$ cat src/rtl/apb_multi_slave_mem_pkg.sv
// Shared APB types: transfer direction, error/protection codes and slave FSM states.
package apb_global_pkg;

  typedef enum logic {
    NO_ERROR    = 1'b0,
    SLAVE_ERROR = 1'b1
  } slave_error_e;

  typedef enum logic {
    READ  = 1'b0,
    WRITE = 1'b1
  } tx_type_e;

  typedef enum logic [2:0] {
    NORMAL_SECURE_DATA         = 3'b000,
    PRIVILEGED_SECURE_DATA     = 3'b001,
    NORMAL_NONSECURE_DATA      = 3'b010,
    PRIVILEGED_NONSECURE_DATA  = 3'b011,
    NORMAL_SECURE_INSTR        = 3'b100,
    PRIVILEGED_SECURE_INSTR    = 3'b101,
    NORMAL_NONSECURE_INSTR     = 3'b110,
    PRIVILEGED_NONSECURE_INSTR = 3'b111
  } protection_type_e;

  typedef enum logic {
    IDLE   = 1'b0,
    ACCESS = 1'b1
  } apb_slave_state_e;

  localparam int unsigned PROT_NONSECURE_BIT = 1;

endpackage

$ cat src/rtl/apb_strb_mem.sv
// One slave region: DEPTH x DATA_WIDTH register array, byte-lane writes, synchronous clear.
module apb_strb_mem #(
  parameter int DEPTH      = 16,
  parameter int DATA_WIDTH = 32,
  parameter int IDX_WIDTH  = 4
) (
  input  logic                    clk,
  input  logic                    clear,
  input  logic                    we,
  input  logic [IDX_WIDTH-1:0]    idx,
  input  logic [DATA_WIDTH-1:0]   wdata,
  input  logic [DATA_WIDTH/8-1:0] wstrb,
  output logic [DATA_WIDTH-1:0]   rdata
);

  logic [DATA_WIDTH-1:0] mem [DEPTH];

  always_ff @(posedge clk) begin
    if (clear) begin
      for (int unsigned i = 0; i < DEPTH; i++) mem[i] <= '0;
    end else if (we) begin
      for (int unsigned b = 0; b < DATA_WIDTH/8; b++)
        if (wstrb[b]) mem[idx][8*b +: 8] <= wdata[8*b +: 8];
    end
  end

  assign rdata = mem[idx];

endmodule

$ cat src/rtl/apb_multi_slave_mem.sv
// APB slave with NO_OF_SLAVES strobe-writable memory regions, wait states and error counting.
// Optional secure-slave check enabled by defining APB_SLAVE_PROT_CHECK_EN.
module apb_multi_slave_mem
  import apb_global_pkg::*;
#(
  parameter int NO_OF_SLAVES       = 2,
  parameter int ADDRESS_WIDTH      = 32,
  parameter int DATA_WIDTH         = 32,
  parameter int SLAVE_MEMORY_DEPTH = 16,
  parameter logic [NO_OF_SLAVES-1:0] SECURE_MASK = '0
) (
  input  logic                    pclk,
  input  logic                    preset,
  input  logic [NO_OF_SLAVES-1:0] pselx,
  input  logic                    penable,
  input  logic                    pwrite,
  input  logic [ADDRESS_WIDTH-1:0] paddr,
  input  logic [DATA_WIDTH-1:0]   pwdata,
  input  logic [DATA_WIDTH/8-1:0] pstrb,
  input  logic [2:0]              pprot,
  input  logic [3:0]              wait_cfg,
  output logic [DATA_WIDTH-1:0]   prdata,
  output logic                    pready,
  output logic                    pslverr,
  output logic [15:0]             err_count
);

  localparam int unsigned AL = $clog2(DATA_WIDTH/8);
  localparam int unsigned IW = (SLAVE_MEMORY_DEPTH > 1) ? $clog2(SLAVE_MEMORY_DEPTH) : 1;
  localparam int unsigned SW = (NO_OF_SLAVES > 1) ? $clog2(NO_OF_SLAVES) : 1;

  apb_slave_state_e          state_q;
  logic [3:0]                cnt_q;
  logic [IW-1:0]             idx_q;
  logic [DATA_WIDTH-1:0]     wdata_q;
  logic [DATA_WIDTH/8-1:0]   strb_q;
  tx_type_e                  dir_q;
  logic [NO_OF_SLAVES-1:0]   sel_q;
  slave_error_e              err_q;

  logic multi_sel, out_of_range, misaligned, prot_fault, setup_err;
  logic unused_prot;

  always_comb begin
    multi_sel    = $countones(pselx) > 1;
    out_of_range = (paddr >> AL) >= ADDRESS_WIDTH'(SLAVE_MEMORY_DEPTH);
    misaligned   = (paddr & ADDRESS_WIDTH'((1 << AL) - 1)) != '0;
`ifdef APB_SLAVE_PROT_CHECK_EN
    prot_fault   = pprot[PROT_NONSECURE_BIT] && ((pselx & SECURE_MASK) != '0);
`else
    prot_fault   = 1'b0;
`endif
    setup_err    = multi_sel || out_of_range || misaligned || prot_fault;
  end

`ifdef APB_SLAVE_PROT_CHECK_EN
  assign unused_prot = ^{pprot[2], pprot[0]};
`else
  assign unused_prot = ^{pprot, SECURE_MASK};
`endif

  // Completion is combinational on penable so a zero-wait transfer finishes in its first ACCESS cycle.
  assign pready  = !preset && (state_q == ACCESS) && (cnt_q == '0) && penable;
  assign pslverr = pready && (err_q == SLAVE_ERROR);

  always_ff @(posedge pclk) begin
    if (preset) begin
      state_q   <= IDLE;
      cnt_q     <= '0;
      err_count <= '0;
      idx_q     <= '0;
      wdata_q   <= '0;
      strb_q    <= '0;
      dir_q     <= READ;
      sel_q     <= '0;
      err_q     <= NO_ERROR;
    end else begin
      case (state_q)
        IDLE: begin
          if (pselx != '0 && !penable) begin
            idx_q   <= paddr[AL +: IW];
            wdata_q <= pwdata;
            strb_q  <= pstrb;
            dir_q   <= pwrite ? WRITE : READ;
            sel_q   <= pselx;
            cnt_q   <= wait_cfg;
            err_q   <= setup_err ? SLAVE_ERROR : NO_ERROR;
            state_q <= ACCESS;
          end
        end
        ACCESS: begin
          if (pready) begin
            state_q <= IDLE;
            if (err_q == SLAVE_ERROR && err_count != '1) err_count <= err_count + 16'd1;
          end else if (pselx == '0) begin
            state_q <= IDLE;
          end else if (penable && cnt_q != '0) begin
            cnt_q <= cnt_q - 4'd1;
          end
        end
        default: state_q <= IDLE;
      endcase
    end
  end

  logic [DATA_WIDTH-1:0] rdata [NO_OF_SLAVES];
  logic [SW-1:0]         sel_idx;

  always_comb begin
    sel_idx = '0;
    for (int unsigned i = 0; i < NO_OF_SLAVES; i++)
      if (sel_q[i]) sel_idx = SW'(i);
  end

  for (genvar g = 0; g < NO_OF_SLAVES; g++) begin : g_slave
    logic we;
    assign we = pready && (dir_q == WRITE) && (err_q == NO_ERROR) && sel_q[g];
    apb_strb_mem #(
      .DEPTH      (SLAVE_MEMORY_DEPTH),
      .DATA_WIDTH (DATA_WIDTH),
      .IDX_WIDTH  (IW)
    ) u_mem (
      .clk   (pclk),
      .clear (preset),
      .we    (we),
      .idx   (idx_q),
      .wdata (wdata_q),
      .wstrb (strb_q),
      .rdata (rdata[g])
    );
  end

  assign prdata = (pready && dir_q == READ && err_q == NO_ERROR) ? rdata[sel_idx] : '0;

endmodule

$ cat config.mk
export PLATFORM = asap7
export DESIGN_NAME = apb_multi_slave_mem
export DESIGN_NICKNAME = d
export VERILOG_FILES = /design/src/rtl/apb_multi_slave_mem_pkg.sv /design/src/rtl/apb_strb_mem.sv /design/src/rtl/apb_multi_slave_mem.sv
export SDC_FILE = /design/constraint.sdc
export NUM_CORES = 2
export LEC_CHECK = 0
export BUFFER_PORTS_ARGS = -buffer_cell BUFx4_ASAP7_75t_R
export CAP_MARGIN = 15
export CORE_MARGIN = 1
export CORE_UTILIZATION = 40
export CORNER = BC
export CTS_CLUSTER_DIAMETER = 15
export DETAILED_ROUTE_END_ITERATION = 10
export HOLD_SLACK_MARGIN = 5.0
export PLACE_DENSITY = 0.56
export SLEW_MARGIN = 20
export SYNTH_ARGS = -nofsm -noshare
export SYNTH_HDL_FRONTEND = slang
export SYNTH_SLANG_ARGS = --single-unit
$ cat constraint.sdc
# times in ps, capacitances in fF
create_clock -name pclk -period 630 [get_ports pclk]
set_clock_uncertainty 5 [all_clocks]
set_input_delay 126 -clock pclk [delete_from_list [all_inputs] [get_ports pclk]]
set_output_delay 126 -clock pclk [all_outputs]
set_load 2 [all_outputs]
; ---- Word level (Yosys, flattened, before mapping)
; Memories as Yosys holds them, arrays and structs flattened. A register that Yosys moved wholly into a read port is not among the register bits.
; Cells that the tools add are included.
[totals]
ff_bits = 65
output_inout_bits = 50
elab_cells = 109
n_memories = 2
ramBits = 1024
inputBits = 81
[mem_list]
columns = name, depth, word_bits, read_ports, rd_ports_with_merged_regs, write_ports, line
row1 = g_slave[0].u_mem.mem, 16, 32, 1, 1, 16, apb_strb_mem.sv:16  ; logic [DATA_WIDTH-1:0] mem [DEPTH];
row2 = g_slave[1].u_mem.mem, 16, 32, 1, 1, 16, apb_strb_mem.sv:16
[op_classes]
n_reduce_logical = 27
n_eq_ne = 5
magnitude_cmp = 3
addsub = 3
mux = 56
n_bitwise = 4
[op_table]
columns = cell, count
row1 = $mux W32, 6
row2 = $reduce_or A32 Y1, 2
row3 = $mux W4, 12
row4 = $mux W1, 36
row5 = $reduce_bool A32 Y1, 1
row6 = $ge A30 B5 Y1 const B, 1
row7 = $add A16 B1 Y16 const B, 1
row8 = $ne A16 B16 Y1 const B, 1
row9 = $logic_and A1 B1 Y1, 13
row10 = $pmux W4 S2, 1
row11 = $ne A2 B2 Y1 const B, 3
row12 = $logic_not A4 Y1, 1
row13 = $reduce_and A4 Y1, 1
row14 = $reduce_bool A4 Y1, 1
row15 = $sub A4 B1 Y4 const B, 1
row16 = $not A1 Y1, 3
row17 = $reduce_and A3 Y1, 1
row18 = $add A1 B1 Y2, 1
row19 = $ge A2 B2 Y1 const B, 1
row20 = $gt A2 B1 Y1 const B, 1
row21 = $logic_not A1 Y1, 2
row22 = $logic_not A2 Y1, 1
row23 = $logic_or A1 B1 Y1, 2
row24 = $ne A2 B1 Y1 const B, 1
row25 = 4 further kinds, 4

; ---- Depth between registers and ports, before layout
[depth]
depth_word = 12
mapped_depth = 10
ltp_nobuf = 8

; ---- By module
; A second synthesis with hierarchy kept.
[unflattened]
hier_cells = 6834
hier_area_um2 = 840.041
[by_module_without_submodules]
columns = module, cells_per_inst, seq_area_each_um2, n_inst, area_per_inst_um2
row1 = apb_strb_mem (g_slave[0].u_mem), 3188, 149.299, 1, 393.310
row2 = apb_strb_mem (g_slave[1].u_mem), 3188, 149.299, 1, 393.281
row3 = apb_multi_slave_mem, 458, 18.954, 1, 53.450

; ---- Worst setup path before layout
; OpenSTA, ideal clock, no wires.
[synth_timing]
path_kind = input port to output port
from = in preset
to = out prdata[18]
arrival_ps = 258.4
path_stages = 6
t_required_ps = 499.0
path_slack_ps = 240.6
n_path_buf = 1
cell_sequence = INVx1 -> AND3x1 -> AND2x2 -> AND3x1 -> BUFx2 -> AND4x1
[synth_between]
elab_chain_len = 7
[synth_lines]
columns = element, line
row1 = from (decl), apb_multi_slave_mem.sv:13  ; input logic preset,
row2 = $logic_not A1 Y1, apb_multi_slave_mem.sv:63  ; assign pready = !preset && (state_q == ACCESS) && (cnt_q == '0) && penable;
row3 = $logic_and A1 B1 Y1 (3 in series), apb_multi_slave_mem.sv:63
row4 = net pready, apb_multi_slave_mem.sv:23  ; output logic pready,
row5 = $logic_and A1 B1 Y1 (2 in series), apb_multi_slave_mem.sv:133  ; assign prdata = (pready && dir_q == READ && err_q == NO_ERROR) ? rdata[sel_idx] : '0;
row6 = $mux W32, apb_multi_slave_mem.sv:133
row7 = to (decl), apb_multi_slave_mem.sv:22  ; output logic [DATA_WIDTH-1:0] prdata,
; The timed path passes the listed nets, and every way through them passes these cells.

==> results by group <==
Worst setup path
  – Critical Path Fanout Max: 90
  – Worst Path Arrival: 468 ps
  – CP max stage delay: 73 ps
  – CP max-delay cell: OA211x2
  – WP data required: 499 ps
  – Reg2Reg Depth: 7
  – Flop2flop setup slack: 268 ps
  – Startpoint types: register
  – Critical path class: register to output pin
  – Crit-path cells: INVx3 -> BUFx24 -> OA211x2 -> OA33x2 -> AO21x1 -> AND4x1 -> BUFx4
  – Critical R2R Launch: state_q
  – Crit end category: output pin
  – End of the worst register-to-register path: g_slave[1].u_mem.mem[1][3]

Route
  – Routed len/inst: between 3 and 4 microns
  – Drt initial violations: between 1500 and 2000
  – M3 wire length: around 11000 microns
  – DRT M2 WL: 8990 microns
  – DRC violations left: 0
  – Wire length on M4: 2370 microns
  – 1st-pass router iterations: 4
  – Antenna Nets Post-Route: 0
  – Drt via density: slightly above 9
  – Via count: 57500
  – WL final: 22700 microns

Die
  – Chip width: 46.3 microns
  – Initial core utilization: 40.3%
  – Core Footprint: roughly 2000 sq um
  – Die Area: 2150 sq um
  – I/O pin cnt: 131
  – Row cnt: around 160
  – Die Y: 46.3 microns

Clock network
  – Post-CTS setup repair buffer count: 0
  – Clock Tree Buf Depth: 3
  – Insertion delay to the later sink of the worst-skew pair: 87 ps
  – Root Driver: BUFx16f
  – CTS tree: built
  – H-tree depth: 2
  – Hold Buf Count CTS: 0
  – Clock sink total: 1093
  – Num CTS Buffers: 57
  – Clk slew on worst S/H paths: 16 ps

Final layout
  – Area Overhead vs Synth: 2.69%
  – Non-Filler Instances: 6263
  – Layout cell share with drive strength beyond 1: a little under a fifth
  – Final Util: between 40% and 50%
  – Register area: 319 sq um
  – ANT cells: 0
  – Nets: about 5900
  – Fillcell total: 9381
  – Area of the multi-input gates: 397 sq um

Timing
  – Worst slew pin tran: around 280 ps
  – Setup_tns: 0 ps
  – Fin worst setup slack: 30.6 ps
  – Fin crit share: 95.1%
  – Max Freq: between 1500 and 2000 MHz
  – Final min period: 599 ps
  – RSZ-0062 raised after global routing: no
  – Finish-stage setup viols: 0
  – Final Hold Viols: 0
  – Slew Limit Fails: 0
  – Max_slew headroom: 13.3%

Synth
  – Mapped Cells: 6168
  – Syn Nets: 6249
  – Register area share after synthesis: between 40% and 50%
  – Async SR Flop Fraction: 0%
  – Distinct cells, synth: 37
  – Synth warn: 1
  – Mean post-synth cell area: 0.127 sq um
  – Ys flop type: DFFHQNx1
  – #FFs+latches synth: 1093
  – Cell area after synthesis: approximately 800 sq um

Status
  – Status: completed

GRT
  – First-pass GRT wire length: 31900 microns
  – Largest net degree at the start of global routing: 150
  – GRT Overall Usage: 12.1%
  – Number of global-route vias before repair: 48600
  – Remaining global-route overflow: 0

Flow run
  – Max_cap viols: 0

Worst hold path
  – Min-delay src: err_count[15]
  – Hold Path Class: register to register
  – Hold path depth: 1
  – End of the worst hold path: err_count[15]

Power and ir drop
  – Pwr dens: about 7300 nW/um^2
  – Worst vdd ir: 3.61 mV
  – Leakage: 514 nW

Placed design
  – Placement Setup Slack: roughly 92 ps
  – GP Congestion: 0.591
  – Dpl hpwl: 13900 microns
  – IO buf count: 127
  – Placed Instances: 6155
## per-layer routing
| layer | part of all wire, % | up-vias | track usage, % |
|---|---|---|---|
| M6 | 0.0044 | 0 | 0 |
| M1 | - | 20700 | - |
| M7 | 0 | - | 0 |
| M3 | 49 | 3478 | 24.3 |
| M2 | 40 | 33100 | 30.0 |
| M5 | 1.3 | 2 | 1.26 |
| M4 | 10 | 202 | 3.29 |
## area by class of cell
cell class	count	share of cell area (%)
clock buffers	91	3.95
clock inverters	16	0.173
inverters	512	2.79
multi-input cells	3922	49.2
flip-flops and latches	1093	39.5
well taps	408	1.47
repair buffers	221	2.94
## synthesized netlist by cell type, drive strengths merged, types with 2 or more instances
library cell | n | share of area [%]
OR3 | 1209 | 13
DFFHQN | 1093 | 41
OAI21 | 1033 | 15
BUF | 641 | 6.1
NAND2 | 577 | 6.4
OA211 | 530 | 7.9
INV | 512 | 2.9
AND3 | 196 | 2.4
AO21 | 67 | 0.75
OA33 | 64 | 1.2
AND2 | 55 | 0.61
OA21 | 53 | 0.69
OR4 | 44 | 0.57
OR2 | 29 | 0.32
NOR2 | 25 | 0.29
OR5 | 11 | 0.16
AND4 | 9 | 0.12
AO33 | 6 | 0.11
AOI21 | 4 | 0.059
XNOR2 | 3 | 0.065
AO221 | 2 | 0.037
## report_power, final
| part | total (mW) | switching [mW] | internal (mW) | leakage, nW |
|---|---|---|---|---|
| combinational | 0.694 | 0.448 | 0.246 | 300 |
| sequential | 2.65 | 0.0247 | 2.62 | 180 |
| clock | 2.52 | 0.994 | 1.53 | 33.6 |
| total | 5.86 | 1.47 | 4.40 | 514 |
## sequential cells by signal, summed over array words and instances (netlist names), named ones only
| name | flops |
|---|---|
| cnt_q | 4 |
| dir_q | 1 |
| err_count | 16 |
| err_q | 1 |
| g_slave.u_mem.mem | 1024 |
| idx_q | 4 |
| sel_q | 2 |
| state_q | 1 |
| strb_q | 4 |
| wdata_q | 32 |
## metrics by stage
step / hold WS, ps / area (sq um) / power, mW
finish: 35.4 / 807 / 5.86
global placement: 34.1 / 774 / 3.42
floorplan: 32.2 / 786 / 3.30
global route: 36.4 / 807 / 5.96
detailed placement: 34.1 / 774 / 3.42
CTS: 35.5 / 807 / 5.86
## placed cells by master (no fill, tap or decap), types with 10 or more instances in the layout
master / count
OA211x2: 530
BUFx12: 10
OA21x2: 53
INVx3: 12
NOR2x1: 23
OR5x1: 11
INVx1: 507
BUFx24: 64
BUFx3: 70
AND3x2: 18
OA33x2: 64
NAND2x1: 576
AND3x1: 168
OR2x2: 29
AO21x1: 67
OR4x1: 44
BUFx4: 126
AND3x4: 10
BUFx6f: 20
AND2x2: 55
DFFHQNx1: 1091
OR3x1: 1207
OAI21x1: 1033
## repair_timing
item,in CTS,in global routing
gates resized for setup,0,1
endpoints found under the setup margin,0,10
endpoints found under the hold margin,0,0
## critical path: cells and delay by family, from the launching register on
kind            cells  cell delay (ps)
simple gates        1               17
flops               1               72
buf+inv             3               99
compound gates      3              124
## how the worst max path moves through the flow
stage / start / end / slack [ps]
finish: register / prdata[18] / 31
floorplan: preset / prdata[18] / 241
global placement: preset / prdata[5] / 95
CTS: register / prdata[30] / 19
detailed placement: preset / prdata[7] / 92
global route: register / prdata[30] / 25
## cells by family after synthesis
kind of cell / Yosys count / synth area share, %
AOI/OAI and AO/OA: 1762 / 26.1
xor gates and xnor gates: 3 / 0.0649
buffers and inverters: 1153 / 8.95
DFF: 1093 / 40.5
and+or+nand+nor: 2157 / 24.4
(Power assumes the default switching activity.)
